===== src/rtl/uart_loader_host_if.sv =====
// +----------------------------------------------------------------------+
// | uart_loader_host_if : control, ROM and result-stream bundle          |
// | Rev 1.0                                                              |
// +----------------------------------------------------------------------+
`default_nettype none

interface uart_loader_host_if;
  logic        start;
  logic [31:0] prog_words;
  logic [31:0] rom_addr;
  logic [31:0] rom_data;
  logic [7:0]  out_data;
  logic        out_valid;
  logic        busy;
  logic        done;
  logic        err;

  modport master (
    output start, prog_words, rom_data,
    input  rom_addr, out_data, out_valid, busy, done, err
  );

  modport slave (
    input  start, prog_words, rom_data,
    output rom_addr, out_data, out_valid, busy, done, err
  );
endinterface

`default_nettype wire


===== src/rtl/uart_loader_host.sv =====
// +----------------------------------------------------------------------+
// | uart_loader_host : host-side peer of the UART program loader, with   |
// | uart_tx / uart_rx. Optional macro UART_HOST_FERR_EN drops ferr bytes.|
// | Rev 1.0                                                              |
// +----------------------------------------------------------------------+
`default_nettype none

module uart_tx #(
  parameter int CLK_PER_HALF_BIT = 217
) (
  input  wire logic       clk,
  input  wire logic       rst,
  input  wire logic       i_start,
  input  wire logic [7:0] i_data,
  output logic            o_txd,
  output logic            o_busy
);
  localparam logic [31:0] c_BIT_LAST = 32'(2 * CLK_PER_HALF_BIT - 1);

  logic [8:0]  r_sh;
  logic [3:0]  r_nbit;
  logic [31:0] r_cnt;
  logic        r_txd;
  logic        r_busy;

  always_ff @(posedge clk or posedge rst) begin
    if (rst) begin
      r_sh <= '0; r_nbit <= '0; r_cnt <= '0; r_txd <= 1'b1; r_busy <= 1'b0;
    end else if (!r_busy) begin
      if (i_start) begin
        r_sh <= {1'b1, i_data}; r_nbit <= '0; r_cnt <= '0;
        r_txd <= 1'b0; r_busy <= 1'b1;
      end
    end else if (r_cnt != c_BIT_LAST) begin
      r_cnt <= r_cnt + 32'd1;
    end else begin
      r_cnt <= '0;
      if (r_nbit == 4'd9) begin
        r_busy <= 1'b0; r_txd <= 1'b1;
      end else begin
        r_txd <= r_sh[0]; r_sh <= {1'b1, r_sh[8:1]}; r_nbit <= r_nbit + 4'd1;
      end
    end
  end

  assign o_txd  = r_txd;
  assign o_busy = r_busy;
endmodule

module uart_rx #(
  parameter int CLK_PER_HALF_BIT = 217
) (
  input  wire logic       clk,
  input  wire logic       rst,
  input  wire logic       i_rxd,
  output logic [7:0]      o_data,
  output logic            o_ready,
  output logic            o_ferr
);
  logic        r_s1, r_s2, r_act, r_ready, r_ferr;
  logic [3:0]  r_nbit;
  logic [31:0] r_cnt;
  logic [7:0]  r_sh, r_data;
  logic [31:0] w_lim;

  // First interval lands mid start bit, later ones step a full bit.
  assign w_lim = (r_nbit == 4'd0) ? 32'(CLK_PER_HALF_BIT - 1) : 32'(2 * CLK_PER_HALF_BIT - 1);

  always_ff @(posedge clk or posedge rst) begin
    if (rst) begin
      r_s1 <= 1'b1; r_s2 <= 1'b1; r_act <= 1'b0; r_nbit <= '0; r_cnt <= '0;
      r_sh <= '0; r_data <= '0; r_ready <= 1'b0; r_ferr <= 1'b0;
    end else begin
      r_s1 <= i_rxd;
      r_s2 <= r_s1;
      if (!r_act) begin
        if (!r_s2) begin
          r_act <= 1'b1; r_cnt <= '0; r_nbit <= '0; r_ready <= 1'b0;
        end
      end else if (r_cnt != w_lim) begin
        r_cnt <= r_cnt + 32'd1;
      end else begin
        r_cnt  <= '0;
        r_nbit <= r_nbit + 4'd1;
        if (r_nbit == 4'd0) begin
          if (r_s2) r_act <= 1'b0;
        end else if (r_nbit == 4'd9) begin
          r_act <= 1'b0; r_data <= r_sh; r_ferr <= ~r_s2; r_ready <= 1'b1;
        end else begin
          r_sh <= {r_s2, r_sh[7:1]};
        end
      end
    end
  end

  assign o_data  = r_data;
  assign o_ready = r_ready;
  assign o_ferr  = r_ferr;
endmodule

module uart_loader_host #(
  parameter int CLK_PER_HALF_BIT = 217,
  parameter int IDLE_TIMEOUT     = 1000000
) (
  input  wire logic         clk,
  input  wire logic         rst_uart,
  input  wire logic         rxd,
  output logic              txd,
  uart_loader_host_if.slave bus
);
`ifdef UART_HOST_FERR_EN
  localparam logic c_FERR_EN = 1'b1;
`else
  localparam logic c_FERR_EN = 1'b0;
`endif

  typedef enum logic [2:0] {
    S_IDLE, S_WAIT_SYNC, S_SEND_SIZE, S_FETCH, S_SEND_WORD, S_WAIT_ACK, S_STREAM, S_DONE
  } state_t;

  state_t      r_state;
  logic [31:0] r_wcnt, r_idx, r_shift, r_idle, r_rom_addr;
  logic [1:0]  r_bcnt;
  logic [7:0]  r_sdata, r_out_data;
  logic        r_tx_start, r_tx_wait, r_fwait, r_rx_seen;
  logic        r_out_valid, r_busy, r_done, r_err;
  logic        w_tx_busy, w_rx_ready, w_rx_ferr;
  logic [7:0]  w_rx_data;
  logic        w_take, w_drop, w_good, w_byte_done, w_sending;

  uart_tx #(.CLK_PER_HALF_BIT(CLK_PER_HALF_BIT)) u_tx (
    .clk(clk), .rst(rst_uart), .i_start(r_tx_start), .i_data(r_sdata),
    .o_txd(txd), .o_busy(w_tx_busy)
  );

  uart_rx #(.CLK_PER_HALF_BIT(CLK_PER_HALF_BIT)) u_rx (
    .clk(clk), .rst(rst_uart), .i_rxd(rxd),
    .o_data(w_rx_data), .o_ready(w_rx_ready), .o_ferr(w_rx_ferr)
  );

  // A level-high ready is consumed only on its first cycle.
  assign w_take      = w_rx_ready & ~r_rx_seen;
  assign w_drop      = w_take & w_rx_ferr & c_FERR_EN;
  assign w_good      = w_take & ~w_drop;
  assign w_byte_done = r_tx_wait & ~w_tx_busy;
  assign w_sending   = (r_state == S_SEND_SIZE) || (r_state == S_SEND_WORD);

  always_ff @(posedge clk or posedge rst_uart) begin
    if (rst_uart) begin
      r_state <= S_IDLE; r_wcnt <= '0; r_idx <= '0; r_shift <= '0; r_idle <= '0;
      r_rom_addr <= '0; r_bcnt <= '0; r_sdata <= '0; r_out_data <= '0;
      r_tx_start <= 1'b0; r_tx_wait <= 1'b0; r_fwait <= 1'b0; r_rx_seen <= 1'b0;
      r_out_valid <= 1'b0; r_busy <= 1'b0; r_done <= 1'b0; r_err <= 1'b0;
    end else begin
      r_out_valid <= 1'b0;
      r_rx_seen   <= w_rx_ready;
      if ((w_sending || r_state == S_FETCH) && w_take) r_err <= 1'b1;
      if (w_sending) begin
        if (!r_tx_start && !r_tx_wait) begin
          r_sdata <= r_shift[7:0]; r_tx_start <= 1'b1;
        end else if (r_tx_start && w_tx_busy) begin
          r_tx_start <= 1'b0; r_tx_wait <= 1'b1;
        end else if (w_byte_done) begin
          r_tx_wait <= 1'b0; r_shift <= {8'h00, r_shift[31:8]}; r_bcnt <= r_bcnt + 2'd1;
        end
      end
      case (r_state)
        S_IDLE, S_DONE: if (bus.start) begin
          r_wcnt <= bus.prog_words; r_idx <= '0; r_rom_addr <= '0;
          r_done <= 1'b0; r_err <= 1'b0; r_busy <= 1'b1; r_state <= S_WAIT_SYNC;
        end
        S_WAIT_SYNC: if (w_drop) r_err <= 1'b1;
          else if (w_good) begin
            if (w_rx_data == 8'h99) begin
              r_shift <= {r_wcnt[29:0], 2'b00}; r_bcnt <= '0; r_state <= S_SEND_SIZE;
            end else r_err <= 1'b1;
          end
        S_SEND_SIZE: if (w_byte_done && r_bcnt == 2'd3) begin
          if (r_wcnt == 32'd0) r_state <= S_WAIT_ACK;
          else begin
            r_rom_addr <= '0; r_fwait <= 1'b0; r_state <= S_FETCH;
          end
        end
        S_FETCH: if (!r_fwait) r_fwait <= 1'b1;
          else begin
            r_shift <= bus.rom_data; r_bcnt <= '0; r_fwait <= 1'b0; r_state <= S_SEND_WORD;
          end
        S_SEND_WORD: if (w_byte_done && r_bcnt == 2'd3) begin
          if (r_idx == r_wcnt - 32'd1) r_state <= S_WAIT_ACK;
          else begin
            r_idx <= r_idx + 32'd1; r_rom_addr <= r_rom_addr + 32'd1;
            r_fwait <= 1'b0; r_state <= S_FETCH;
          end
        end
        S_WAIT_ACK: if (w_drop) r_err <= 1'b1;
          else if (w_good) begin
            if (w_rx_data == 8'haa) begin
              r_idle <= '0; r_state <= S_STREAM;
            end else r_err <= 1'b1;
          end
        S_STREAM: if (w_take) begin
            r_idle <= '0;
            if (w_drop) r_err <= 1'b1;
            else begin
              r_out_data <= w_rx_data; r_out_valid <= 1'b1;
            end
          end else if (r_idle == 32'(IDLE_TIMEOUT - 1)) begin
            r_busy <= 1'b0; r_done <= 1'b1; r_state <= S_DONE;
          end else r_idle <= r_idle + 32'd1;
        default: r_state <= S_IDLE;
      endcase
    end
  end

  assign bus.rom_addr  = r_rom_addr;
  assign bus.out_data  = r_out_data;
  assign bus.out_valid = r_out_valid;
  assign bus.busy      = r_busy;
  assign bus.done      = r_done;
  assign bus.err       = r_err;
endmodule

`default_nettype wire


===== src/flat_wrapper.sv =====
// flat-port wrapper written by rule: the top's interface ports become plain ports
module uart_loader_host_flat 
#(
  parameter int CLK_PER_HALF_BIT = 217,
  parameter int IDLE_TIMEOUT     = 1000000
)
  (clk, rst_uart, rxd, txd, bus_start, bus_prog_words, bus_rom_data, bus_rom_addr, bus_out_data, bus_out_valid, bus_busy, bus_done, bus_err);
  uart_loader_host_if bus_i ();
  input  wire logic clk;
  input  wire logic rst_uart;
  input  wire logic rxd;
  output logic txd;
  input wire logic [$bits(bus_i.start)-1:0] bus_start;
  input wire logic [$bits(bus_i.prog_words)-1:0] bus_prog_words;
  input wire logic [$bits(bus_i.rom_data)-1:0] bus_rom_data;
  output wire logic [$bits(bus_i.rom_addr)-1:0] bus_rom_addr;
  output wire logic [$bits(bus_i.out_data)-1:0] bus_out_data;
  output wire logic [$bits(bus_i.out_valid)-1:0] bus_out_valid;
  output wire logic [$bits(bus_i.busy)-1:0] bus_busy;
  output wire logic [$bits(bus_i.done)-1:0] bus_done;
  output wire logic [$bits(bus_i.err)-1:0] bus_err;
  assign bus_i.start = bus_start;
  assign bus_i.prog_words = bus_prog_words;
  assign bus_i.rom_data = bus_rom_data;
  assign bus_rom_addr = bus_i.rom_addr;
  assign bus_out_data = bus_i.out_data;
  assign bus_out_valid = bus_i.out_valid;
  assign bus_busy = bus_i.busy;
  assign bus_done = bus_i.done;
  assign bus_err = bus_i.err;
  uart_loader_host #(.CLK_PER_HALF_BIT(CLK_PER_HALF_BIT), .IDLE_TIMEOUT(IDLE_TIMEOUT)) u_core (.clk(clk), .rst_uart(rst_uart), .rxd(rxd), .txd(txd), .bus(bus_i));
endmodule

===== config.mk =====
export PLATFORM = ihp-sg13g2
export DESIGN_NAME = uart_loader_host_flat
export DESIGN_NICKNAME = d
export VERILOG_FILES = /design/src/rtl/uart_loader_host_if.sv /design/src/rtl/uart_loader_host.sv /design/src/flat_wrapper.sv
export SDC_FILE = /design/constraint.sdc
export NUM_CORES = 1
export LEC_CHECK = 0
export BUFFER_PORTS_ARGS = -buffer_cell sg13g2_buf_2
export CAP_MARGIN = 20
export CORE_ASPECT_RATIO = 0.6
export CORE_MARGIN = 20
export CORE_UTILIZATION = 55
export CTS_CLUSTER_DIAMETER = 30
export CTS_CLUSTER_SIZE = 7
export DETAILED_ROUTE_END_ITERATION = 10
export PLACE_DENSITY_LB_ADDON = 0.2
export SYNTH_ARGS = -nofsm -noshare
export SYNTH_HDL_FRONTEND = slang
export SYNTH_SLANG_ARGS = --single-unit

===== constraint.sdc =====
create_clock -name clk -period 5.5 [get_ports clk]
set_clock_uncertainty 0.1 [all_clocks]
set_input_delay 0.275 -clock clk [delete_from_list [all_inputs] [get_ports clk]]
set_output_delay 0.275 -clock clk [all_outputs]
set_load 0.02 [all_outputs]

; Yosys cells after proc, flatten, opt, wreduce, memory -nomap -nowiden
; Cells that the tools add are included.
[word_totals]
regBits = 292
latch_bits = 0
ramBits = 0
rom_bits = 0
input_bits = 68
output_inout_bits = 45
wordCells = 225
mem_count = 0
[op_classes]
add_sub_neg = 9
n_mul = 0
div_mod_pow = 0
order_cmp = 0
n_eq_ne = 35
n_shift = 0
n_mux = 106
bitwise = 8
reduce_logical = 37
[op_table]
columns = operator, count
row1 = 32-bit two-way mux, 24
row2 = 32-bit one-hot mux with 2 select lines, 3
row3 = "32-bit by 1-bit adder with 32-bit output, second input constant", 5
row4 = 32-bit one-hot mux with 3 select lines, 1
row5 = 9-bit two-way mux, 5
row6 = 1-bit two-way mux, 41
row7 = 3-bit two-way mux, 12
row8 = "32-bit by 20-bit equality test with 1-bit output, second input constant", 1
row9 = 32-bit equality test, 1
row10 = 32-bit zero test, 1
row11 = 32-bit by 9-bit != test with 1-bit output, 1
row12 = "32-bit by 9-bit != test with 1-bit output, second input constant", 1
row13 = "32-bit by 1-bit subtractor with 32-bit output, second input constant", 1
row14 = 4-bit two-way mux, 7
row15 = 4-bit AND reduction, 6
row16 = 3-bit one-hot mux with 7 select lines, 1
row17 = "2-bit != test, second input constant", 10
row18 = "8-bit equality test, second input constant", 2
row19 = "2-bit by 1-bit != test with 1-bit output, second input constant", 8
row20 = 2-bit two-way mux, 7
row21 = "3-bit equality test, second input constant", 4
row22 = 2-bit AND reduction, 6
row23 = 2-bit nonzero test, 6
row24 = 10-bit AND reduction, 1
row25 = 22 further kinds, 40

; Longest topological paths before layout
; Gate-level depths: netlist (run 1).
[logic_depth]
depth_word = 9
ltp_mapped = 15
ltp_nobuf = 9

; Modules after synthesis
; Synthesis (run 1) repeated with hierarchy kept, for this count alone.
[unflattened]
cells_unflattened = 1859
hier_area_um2 = 30477.2
[by_module_without_submodules]
columns = mod, n_inst, cells_each, area_each_um2, seq_area_each_um2
row1 = uart_loader_host, 1, 1306, 20616.3, 9258.9
row2 = uart_rx, 1, 278, 5147.3, 2792.4
row3 = uart_tx, 1, 275, 4713.7, 2302.5

; Worst setup path before layout (run 1)
; No wires, ideal clock.
[synth_timing]
path_type = flip-flop to flip-flop
startpoint = register u_core.r_rom_addr[0] (netlist: u_core.bus.rom_addr[0])
endpoint = register u_core.r_rom_addr[31] (netlist: u_core.bus.rom_addr[31])
setup_time_ns = 0.119
arrival_time_ns = 1.877
required_ns = 5.281
setup_slack_ns = 3.404
path_stages_with_launch = 15
path_buffers = 5
synth_period_minus_slack_ns = 2.096
path_cell_list = dfrbpq_1 -> buf_8 -> and3_2 -> buf_8 -> nand4_1 -> buf_4 -> nor3_2 -> nand4_1 -> buf_4 -> nor3_2 -> and3_2 -> buf_8 -> nand4_1 -> or3_1 -> a21o_1
[synth_between]
elab_chain_cells = 4
[synth_lines]
columns = item, line_no
row1 = from (decl), uart_loader_host.sv:122  ; logic [31:0] r_wcnt, r_idx, r_shift, r_idle, r_rom_addr;
row2 = from (signal assigned), uart_loader_host.sv:191  ; r_idx <= r_idx + 32'd1; r_rom_addr <= r_rom_addr + 32'd1;
row3 = 32-bit by 1-bit adder with 32-bit output, uart_loader_host.sv:191
row4 = 32-bit two-way mux, uart_loader_host.sv:189  ; if (r_idx == r_wcnt - 32'd1) r_state <= S_WAIT_ACK;
row5 = 32-bit two-way mux, uart_loader_host.sv:188  ; S_SEND_WORD: if (w_byte_done && r_bcnt == 2'd3) begin
row6 = 32-bit one-hot mux with 3 select lines, uart_loader_host.sv:167  ; case (r_state)
; No other way between the ends. The select of a mux whose other input is x is not followed.
; A chain may end at the register's enable or synchronous reset.

; Worst setup path after layout (run 1)
[layout_timing]
startpoint = register u_core.r_wcnt[1]
endpoint = register u_core.r_rom_addr[6] (netlist: u_core.bus.rom_addr[6])
[layout_between]
elab_chain_cells = 4
word_cells_on_any_way = 6
classes_between = 1 x add/sub / 3 x eq/ne / 2 x reduce/logical
[layout_lines]
columns = item, line_no
row1 = from (decl), uart_loader_host.sv:122
row2 = from (signal assigned), uart_loader_host.sv:150  ; r_state <= S_IDLE; r_wcnt <= '0; r_idx <= '0; r_shift <= '0; r_idle <= '0;
row3 = from (signal assigned), uart_loader_host.sv:169  ; r_wcnt <= bus.prog_words; r_idx <= '0; r_rom_addr <= '0;
row4 = 32-bit by 1-bit subtractor with 32-bit output, uart_loader_host.sv:189
row5 = 32-bit equality test, uart_loader_host.sv:189
row6 = 2-bit != test (no source line), --
row7 = 6-bit AND reduction (no source line) (*), --
; Every way passes the cells marked *; elsewhere a longest branch is shown, timed or not.

==> results of run 1 <==
[layout make-up]
cell class                      count  area share, %
Sequential cell                   292           39.6
Multi-Input combinational cell   1335           38.7
Clock buffer                      108           13.1
Timing Repair Buffer              289           6.45
Inverter                          100           1.51
Clock inverter                     31          0.608
[cells in the mapped netlist, drive strengths merged]
master / instances / area [um2]
nand3: 145 / 1320
a21o: 22 / 279
a221oi: 5 / 72.6
nor2b: 42 / 381
nand2: 150 / 1090
a22oi: 73 / 792
a21oi: 64 / 586
nand2b: 35 / 318
dfrbpq: 292 / 14300
nor4: 42 / 577
nand3b: 13 / 165
o21ai: 178 / 1610
or3: 24 / 305
xnor2: 45 / 653
nand4: 73 / 795
and3: 24 / 305
or2: 13 / 118
and4: 25 / 365
xor2: 39 / 566
inv: 100 / 544
mux2: 74 / 1340
and2: 73 / 662
buf: 298 / 2820
nor2: 90 / 671
or4: 30 / 435
nor3: 55 / 535
mux4: 1 / 38.1
[metrics by stage]
stage | hold WS [ns] | area, um2
floorplan | 0.0836 | 31700
global placement | 0.110 | 31100
detailed placement | 0.110 | 31100
CTS | 0.00249 | 36100
global route | 0.000355 | 36100
finish | 0.0376 | 36100
[registers in the layout, indices dropped and copies added, names as in the netlist, 2 cells and up]
register             flops
u_core.r_wcnt           32
u_core.bus.rom_addr     32
u_core.r_bcnt            2
u_core.u_rx.r_sh         8
u_core.r_sdata           8
u_core.u_rx.o_data       8
u_core.bus.out_data      8
u_core.r_idx            32
u_core.r_shift          32
u_core.u_rx.r_cnt       32
u_core.u_tx.r_cnt       32
u_core.u_tx.r_sh         9
u_core.u_tx.r_nbit       4
u_core.u_rx.r_nbit       4
u_core.r_state           3
u_core.r_idle           32
[power breakdown]
group	total, W	switching [W]	internal, W
clock	0.00373	0.000964	0.00276
sequential	0.00375	0.000309	0.00344
combinational	0.00123	0.000681	0.000552
total	0.00871	0.00195	0.00675
[routing by layer]
layer	vias to the layer above	global-route usage (%)	wire length, um
Metal1	7358	-	-
Metal2	6823	23.4	31000
Metal3	347	18.4	30800
Metal4	2	0.248	1890
Metal5	-	0	8
[cell families (layout without fill, tap and decap cells)]
family | Yosys count | count (layout)
AOI/OAI and AO/OA | 342 | 342
buffers and inverters | 398 | 528
DFF | 292 | 292
muxes | 75 | 75
xor gates and xnor gates | 84 | 84
and+or+nand+nor | 834 | 834
[worst max path at each step]
stage | endpoint | from | cells past startpoint
6_report | u_core.bus.rom_addr[6]$_DFFE_PP0P_ | u_core.r_wcnt[1]$_DFFE_PP0P_ | 14
4_1_cts | u_core.bus.rom_addr[6]$_DFFE_PP0P_ | u_core.r_wcnt[1]$_DFFE_PP0P_ | 14
3_3_place_gp | u_core.bus.rom_addr[2]$_DFFE_PP0P_ | u_core.r_wcnt[0]$_DFFE_PP0P_ | 14
3_5_place_dp | u_core.bus.rom_addr[6]$_DFFE_PP0P_ | u_core.r_wcnt[1]$_DFFE_PP0P_ | 14
2_1_floorplan | u_core.bus.busy$_DFFE_PP0P_ | rst_uart | 1
5_1_grt | u_core.bus.rom_addr[10]$_DFFE_PP0P_ | u_core.r_wcnt[1]$_DFFE_PP0P_ | 14
[cells in the final DEF, fill, tap and decap left out, drive strengths merged, types with 45 or more instances in the layout]
cell type  count
nand2        150
nand3        145
inv          131
nor2          90
mux2          74
a21oi         64
xnor2         45
nor3          55
and2          73
dfrbpq       292
o21ai        178
buf          394
nand4         73
a22oi         73
[critical path, stage by stage (launching register included)]
cell and delay (ns):
dfrbpq_1 0.24, nor3_1 0.30, buf_1 0.23, nand4_1 0.21, nor3_2 0.18, mux2_1 0.20, nor4_1 0.15, nand4_1 0.26
o21ai_1 0.37, buf_1 0.27, buf_1 0.23, buf_1 0.19, buf_1 0.21, or3_1 0.14, o21ai_1 0.05
==> flow_metrics.env, run 1 <==
export IMPL_status="finished, violations left"
export IMPL_failed_checks="max-fanout violations"
export IMPL_hold_end="u_core.r_wcnt[31]$_DFFE_PP0P_"
export IMPL_synthMuxAreaShare_pct=4.36
export IMPL_clk_pin_slew_ns=0.02
export IMPL_yosysUniqueCellTypes=37
export IMPL_root_buffer="buf_16"
export IMPL_multi_input_area_um2=14000
export IMPL_num_vias=14530
export IMPL_min_delay_start="bus_prog_words[31]"
export IMPL_synth_seq_area_share_pct=45.2
export IMPL_syn2layout_area_growth_pct=14.1
export IMPL_reg2regPathDepth=14
export IMPL_timing_final_ws_setup_ns=2.05
export IMPL_fillers=2730
export IMPL_power_density_nw_per_um2=241
export IMPL_cts_resized=0
export IMPL_grt_max_degree=17
export IMPL_finish_utilization_pct=64.4
export IMPL_dpl_hpwl_um=47500
export IMPL_yosys_area_share_xor_xnor_pct=3.85
export IMPL_vdd_ir_drop_max_v=0.00535
export IMPL_setup_viol=0
export IMPL_dp_slack_ns=2.10
export IMPL_nets=2170
export IMPL_crit_type="flop to flop"
export IMPL_setup_worst_path_start_class="flop"
export IMPL_hp_class="input port to flop"
export IMPL_worstReg2RegStart="u_core.r_wcnt[1]$_DFFE_PP0P_"
export IMPL_tns_ns=0
export IMPL_start_util_pct=56.4
export IMPL_numCtsBuffers=84
export IMPL_slew_viol_final=0
export IMPL_drt_vias_per_instance=6.74
export IMPL_numPortBuffers=112
export IMPL_fmax_mhz=290
export IMPL_grt_setup_unrepaired="no"
export IMPL_cts_tree="built"
export IMPL_overflow=0
export IMPL_clockBufferDepth=3
export IMPL_die_h_um=226
export IMPL_power_leakage_nw=1520
export IMPL_first_iter_violations=869
export IMPL_grt_pass1_vias=14804
export IMPL_yosysWarnings=1
export IMPL_period_share_pct=62.8
export IMPL_clock_latency_ns=0.32
export IMPL_drv_cap=0
export IMPL_grt_pass1_wl_um=99800
export IMPL_rows=48
export IMPL_hold_violations=0
export IMPL_track_usage_pct=10.4
export IMPL_drv_fanout=1
export IMPL_synth_compound_area_share_pct=10.6
export IMPL_insertedDiodeCount=0
export IMPL_dieWidth_um=350
export IMPL_wl_per_cell_um=29.6
export IMPL_ctsHoldBuffers=3
export IMPL_cts_sinks=292
export IMPL_die_area_um2=79000
export IMPL_synth_nets=2093
export IMPL_worst_pin_slew_ns=0.849
export IMPL_drt_pass1_iterations=5
export IMPL_syn_cell_area_um2=31700
export IMPL_synth_area_per_cell_um2=15.6
export IMPL_final_layout_size_suffix_gt1_share_pct=12.3
export IMPL_drc=0
export IMPL_worstPathRequired_ns=5.59
export IMPL_cp_end_kind="flop"
export IMPL_post_route_min_period_ns=3.45
export IMPL_final_cells=2155
export IMPL_regArea_um2=14300
export IMPL_arrival_ns=3.54
export IMPL_dp_cells=2013
export IMPL_syn_instance_count=2025
export IMPL_finalPower_w=0.00871
export IMPL_rrSetupSlack_ns=2.05
export IMPL_r2r_end="u_core.bus.rom_addr[6]$_DFFE_PP0P_"
export IMPL_htree_levels=4
export IMPL_relSlewSlack_pct=66.1
export IMPL_drt_wl_total_um=63700
export IMPL_synth_simple_area_share_pct=25.4
export IMPL_cts_setup_buffers=0
export IMPL_tapCellCount=0
export IMPL_holdPathStages=3
export IMPL_core_um2=56100
export IMPL_synth_seq_cells=292
export IMPL_cp_max_fo=8
export IMPL_routabilityCongestion=0.528
export IMPL_io_pins=113
export IMPL_synth_comb_area_leader="simple AND/OR/NAND/NOR gates"
export IMPL_grt_antenna_before_repair=0
export IMPL_ant_nets=0
No activity file was read; power rests on OpenSTA's default activity.
==> run 2, diff against run 1 <==
==> constraint.sdc (replaced) <==
create_clock -name clk -period 2.8 [get_ports clk]
set_clock_uncertainty 0.1 [all_clocks]
set_input_delay 0.14 -clock clk [delete_from_list [all_inputs] [get_ports clk]]
set_output_delay 0.14 -clock clk [all_outputs]
set_load 0.02 [all_outputs]
==> run 2 against run 1 <==
The flow still finishes with violations (max-fanout violations). Core utilization increased by 2.6 points. Routed wire length increased by 4.8%. Critical path depth decreased by 3. Non-clock buffer count increased by 90. Sequential cell count unchanged. Clock power increased by 100%. Combinational power increased by 110%. Final cell count increased by 4.5%. Die area unchanged. Cell area increased by 4.0%. Fmax increased by 35%.
==> flow_metrics.env, run 2 (synthesized netlist as in run 1, its figures left out) <==
export IMPL_pwr_share_comb_pct=14.6
export IMPL_syn2layout_area_growth_pct=18.6
export IMPL_drt_pass1_iterations=5
export IMPL_nets=2261
export IMPL_clk_pin_slew_ns=0.02
export IMPL_setup_worst_path_start_class="flop"
export IMPL_routabilityCongestion=0.522
export IMPL_timing_final_ws_setup_ns=0.242
export IMPL_track_usage_pct=10.9
export IMPL_rows=48
export IMPL_vdd_ir_drop_max_v=0.00980
export IMPL_layout_common_cells="dfrbpq_1 (292), buf_1 (183), o21ai_1 (178), nand2_1 (150), nand3_1 (145)"
export IMPL_power_switching_w=0.00396
export IMPL_num_vias=15170
export IMPL_grt_antenna_before_repair=0
export IMPL_power_density_nw_per_um2=462
export IMPL_cts_tree="built"
export IMPL_crit_type="flop to flop"
export IMPL_final_cells=2251
export IMPL_die_h_um=226
export IMPL_grt_setup_unrepaired="no"
export IMPL_tapCellCount=0
export IMPL_dp_slack_ns=0.162
export IMPL_arrival_ns=2.65
export IMPL_insertedDiodeCount=0
export IMPL_dp_cells=2039
export IMPL_setup_viol=0
export IMPL_worstPathRequired_ns=2.89
export IMPL_period_share_pct=91.4
export IMPL_finish_utilization_pct=67.0
export IMPL_cp_max_fo=8
export IMPL_cp_end_kind="flop"
export IMPL_drc=0
export IMPL_regArea_um2=14300
export IMPL_drv_cap=0
export IMPL_failed_checks="max-fanout violations"
export IMPL_clockPowerShare_pct=42.9
export IMPL_clock_latency_ns=0.32
export IMPL_p_int_w=0.0134
export IMPL_fin_hold_ws_ns=0.0813
export IMPL_overflow=0
export IMPL_wl_per_cell_um=29.7
export IMPL_final_layout_size_suffix_gt1_share_pct=13.1
export IMPL_core_um2=56100
export IMPL_tns_ns=0
export IMPL_drt_vias_per_instance=6.74
export IMPL_post_route_min_period_ns=2.56
export IMPL_grt_pass1_wl_um=104000
export IMPL_final_common_cell="dfrbpq_1"
export IMPL_power_leakage_nw=1480
export IMPL_ant_nets=0
export IMPL_first_iter_violations=823
export IMPL_worst_pin_slew_ns=0.431
export IMPL_drv_fanout=1
export IMPL_numPortBuffers=112
export IMPL_cts_sinks=292
export IMPL_multi_input_area_um2=14000
export IMPL_clockBufferDepth=3
export IMPL_grt_max_degree=17
export IMPL_slew_viol_final=0
export IMPL_root_buffer="buf_16"
export IMPL_fillers=2534
export IMPL_die_area_um2=79000
export IMPL_fmax_mhz=391
export IMPL_dpl_hpwl_um=47900
export IMPL_io_pins=113
export IMPL_hold_violations=0
export IMPL_drt_wl_total_um=66800
export IMPL_p_seq_share_pct=42.5
export IMPL_relSlewSlack_pct=82.8
export IMPL_status="finished, violations left"
export IMPL_dieWidth_um=350
export IMPL_grt_pass1_vias=15210
export IMPL_swShare_pct=22.8
export IMPL_hp_class="input port to flop"
export IMPL_numCtsBuffers=85
export IMPL_start_util_pct=56.4
export IMPL_htree_levels=4
## run 2: cell count changes in the layout (fill, tap and decap cells not counted)
cell and delta:
dlygate4sd3_1 +62, buf_2 +11, buf_1 +9, buf_8 +7, inv_4 +5, buf_4 +3, inv_1 -3, inv_2 +2
nor3_1 -1, nor3_2 +1
## run 2: stage by stage
step                      power [W]  instance area, um2
after CTS                    0.0173               37500
after detailed placement    0.00976               31400
after global routing         0.0179               37600
after floorplan             0.00927               31700
final                        0.0174               37600
after global placement      0.00968               31400
## run 2: cell type report
class | instances | share of cell area (%)
Sequential cell | 292 | 38.1
Multi-Input combinational cell | 1335 | 37.3
Clock buffer | 110 | 12.7
Timing Repair Buffer | 379 | 9.76
Inverter | 100 | 1.46
Clock inverter | 35 | 0.715
## run 2: final timing paths
check                                         startpoint                                  end  slack (ns)  cells after the start
max                        u_core.r_wcnt[21]$_DFFE_PP0P_  u_core.bus.rom_addr[17]$_DFFE_PP0P_        0.24                     11
min                                            bus_start        u_core.r_state[2]$_DFFE_PP0P_        0.08                      3
max reg2reg                u_core.r_wcnt[21]$_DFFE_PP0P_  u_core.bus.rom_addr[17]$_DFFE_PP0P_        0.24                     11
min reg2reg                   u_core.u_rx.r_s1$_DFF_PP1_           u_core.u_rx.r_s2$_DFF_PP1_        0.13                      0
max in group asynchronous                       rst_uart      u_core.u_rx.r_sh[3]$_DFFE_PP0P_        1.63                      6
min in group asynchronous                       rst_uart         u_core.r_shift[25]$_DFF_PP0_        0.12                      3
## run 2: routing by layer
layer	track usage, %	vias up	wire length [um]
Metal1	-	7529	-
Metal2	24.8	7166	32000
Metal3	18.9	475	32200
Metal4	0.329	0	2540
Metal5	0	-	0
## run 2: timing repair
item,CTS,global route
hold buffers,65,0
setup buffers,0,2
resized for setup,0,1
setup endpoints to repair,0,28
hold endpoints to repair,65,0
## run 2: power groups by stage
stage	clock, W	sequential, W	combinational (W)
2_1_floorplan	0	0.00697	0.00230
3_3_place_gp	0	0.00735	0.00232
3_5_place_dp	0	0.00738	0.00238
4_1_cts	0.00745	0.00736	0.00248
5_1_grt	0.00766	0.00745	0.00278
6_report	0.00745	0.00737	0.00254
## run 2: worst max-delay path: stages (launching register included)
cell      delay (ns)
dfrbpq_1        0.24
nor3_1          0.28
nand4_1         0.26
nor3_2          0.19
mux2_1          0.20
nor4_1          0.14
nand4_1         0.26
nor2_2          0.26
buf_4           0.20
buf_1           0.12
or3_1           0.10
a21o_1          0.09
==> run 3, diff against run 2 <==
==> constraint.sdc (replaced) <==
create_clock -name clk -period 2.3 [get_ports clk]
set_clock_uncertainty 0.1 [all_clocks]
set_input_delay 0.115 -clock clk [delete_from_list [all_inputs] [get_ports clk]]
set_output_delay 0.115 -clock clk [all_outputs]
set_load 0.02 [all_outputs]
==> run 3 against run 2 <==
The flow still finishes with violations (max-fanout violations). Combinational power increased by 35%. Via count increased by 1.9%. Clock-buffer cell count increased by 3. First-iteration DRC count increased by 16%. Sequential cell count unchanged. Routed wire length increased by 2.4%. Final cell count increased by 2.5%. Global-route usage increased by 0.17 points.
==> flow_metrics.env, run 3 (synthesized netlist as in run 1, its figures left out) <==
export IMPL_status="finished, violations left"
export IMPL_failed_checks="max-fanout violations"
export IMPL_worstPathRequired_ns=2.38
export IMPL_numCtsBuffers=86
export IMPL_nets=2320
export IMPL_reg2regPathDepth=13
export IMPL_drv_cap=0
export IMPL_fmax_mhz=447
export IMPL_start_util_pct=56.4
export IMPL_htree_levels=4
export IMPL_die_h_um=226
export IMPL_final_layout_size_suffix_gt1_share_pct=14.3
export IMPL_r2r_end="u_core.r_idx[15]$_DFFE_PP0P_"
export IMPL_critical_path_max_stage_delay_ns=0.25
export IMPL_hold_violations=0
export IMPL_vdd_ir_drop_max_v=0.00915
export IMPL_overflow=0
export IMPL_worst_pin_slew_ns=0.401
export IMPL_dieWidth_um=350
export IMPL_die_area_um2=79000
export IMPL_worstReg2RegStart="u_core.r_wcnt[12]$_DFFE_PP0P_"
export IMPL_tapCellCount=0
export IMPL_clock_latency_ns=0.32
export IMPL_cp_end_kind="flop"
export IMPL_power_leakage_nw=1440
export IMPL_io_pins=113
export IMPL_dp_cells=2082
export IMPL_wl_metal4_um=3140
export IMPL_finish_utilization_pct=68.6
export IMPL_worstPathCellList="buf_8 > or4_1 > nor4_2 > xor2_1 > a221oi_1 > nor3_1 > nand4_1 > buf_2 > nor2_2 > buf_8 > buf_1 > or4_1 > nand4_1"
export IMPL_hp_class="input port to asynchronous set/reset pin"
export IMPL_drt_vias_per_instance=6.70
export IMPL_drv_fanout=1
export IMPL_setup_viol=0
export IMPL_period_share_pct=97.2
export IMPL_cp_max_fo=4
export IMPL_rows=48
export IMPL_drc=0
export IMPL_drt_wl_total_um=68400
export IMPL_dr_wl_metal3_um=32200
export IMPL_grt_pass1_vias=15240
export IMPL_syn2layout_area_growth_pct=21.5
export IMPL_wl_per_cell_um=29.6
export IMPL_num_vias=15461
export IMPL_final_common_cell="dfrbpq_1"
export IMPL_fillers=2498
export IMPL_track_usage_pct=11.0
export IMPL_arrival_ns=2.31
export IMPL_grt_antenna_before_repair=0
export IMPL_grt_setup_unrepaired="yes"
export IMPL_routabilityCongestion=0.529
export IMPL_clockBufferDepth=3
export IMPL_slowest_stage="or4_1"
export IMPL_post_route_min_period_ns=2.24
export IMPL_grt_pass1_wl_um=105000
export IMPL_drt_pass1_iterations=5
export IMPL_crit_type="flop to flop"
export IMPL_slew_viol_final=0
export IMPL_grt_max_degree=17
export IMPL_dpl_hpwl_um=48900
export IMPL_numPortBuffers=112
export IMPL_first_iter_violations=953
export IMPL_ant_nets=0
export IMPL_critPathBufInv=4
export IMPL_relSlewSlack_pct=84.0
export IMPL_drt_metal2_wl_um=33000
export IMPL_tns_ns=0
export IMPL_rrSetupSlack_ns=0.06
export IMPL_setup_worst_path_start_class="flop"
export IMPL_root_buffer="buf_16"
export IMPL_insertedDiodeCount=0
export IMPL_cts_sinks=292
export IMPL_cts_tree="built"
export IMPL_final_cells=2308
export IMPL_cpLargestDelayFamily="simple AND/OR/NAND/NOR gates"
export IMPL_clk_pin_slew_ns=0.02
export IMPL_layout_common_cells="dfrbpq_1 (289), buf_1 (215), o21ai_1 (178), nand2_1 (149), nand3_1 (145)"
export IMPL_power_density_nw_per_um2=560
export IMPL_core_um2=56100
## run 3: cell count changes in the layout (fill, tap and decap cells not counted), sizes merged
cell and delta:
buf +60, dlygate4sd3 +1, inv -4
## run 3: metal layers
metal   global-route usage [%]  vias up  part of all wire [%]
Metal1                       -     7667                     -
Metal4                   0.404       16                   4.6
Metal3                    18.9      550                    47
Metal2                    25.5     7228                    48
Metal5                       0        -                  0.14
## run 3: final cells by class
| type | instances | area (um2) | area share [%] |
|---|---|---|---|
| multi-input combinational | 1335 | 14100 | 36.5 |
| clock inverter | 31 | 238 | 0.618 |
| sequential | 292 | 14300 | 37.2 |
| clock buffer | 113 | 4890 | 12.7 |
| inverter | 100 | 550 | 1.43 |
| timing repair buffer | 437 | 4420 | 11.5 |
## run 3: worst register-to-register path: stages (launching register included)
cell and delay, ns:
dfrbpq_2 0.19, buf_8 0.08, or4_1 0.25, nor4_2 0.22
xor2_1 0.18, a221oi_1 0.11, nor3_1 0.14, nand4_1 0.18
buf_2 0.12, nor2_2 0.12, buf_8 0.11, buf_1 0.11
or4_1 0.10, nand4_1 0.09
## run 3: stage by stage
step	hold WS, ns	cell area [um2]	total power [W]	setup slack, ns
after global routing	0.0494	38500	0.0222	-0.0270
after CTS	0.0401	38000	0.0214	0.0414
after floorplan	0.0658	31700	0.0113	0.204
after detailed placement	0.110	31800	0.0120	-0.0569
final	0.0618	38500	0.0215	0.0638
after global placement	0.124	31800	0.0119	-0.00886
## run 3: worst max path at each step
stage / from / to / cells past startpoint
final: u_core.r_wcnt[12]$_DFFE_PP0P_ / u_core.r_idx[15]$_DFFE_PP0P_ / 13
after CTS: u_core.r_wcnt[6]$_DFFE_PP0P_ / u_core.r_idx[12]$_DFFE_PP0P_ / 13
after global placement: u_core.r_wcnt[1]$_DFFE_PP0P_ / u_core.r_idx[10]$_DFFE_PP0P_ / 13
after detailed placement: u_core.r_wcnt[1]$_DFFE_PP0P_ / u_core.r_idx[26]$_DFFE_PP0P_ / 13
after global routing: u_core.r_wcnt[12]$_DFFE_PP0P_ / u_core.r_idx[26]$_DFFE_PP0P_ / 13
after floorplan: u_core.bus.rom_addr[0]$_DFFE_PP0P_ / u_core.bus.rom_addr[31]$_DFFE_PP0P_ / 14
## run 3: where the power goes
part | internal [W] | switching, W
logic | 0.00152 | 0.00190
registers | 0.00822 | 0.000629
clock network | 0.00684 | 0.00242
## run 3: repair_timing
item                                    4_1_cts  5_1_grt
pin swaps                                     2       24
endpoints found under the setup margin       26       67
setup buffers                                 3       13
hold buffers                                 66        0
endpoints found under the hold margin        66        0
resized for setup                             3       45
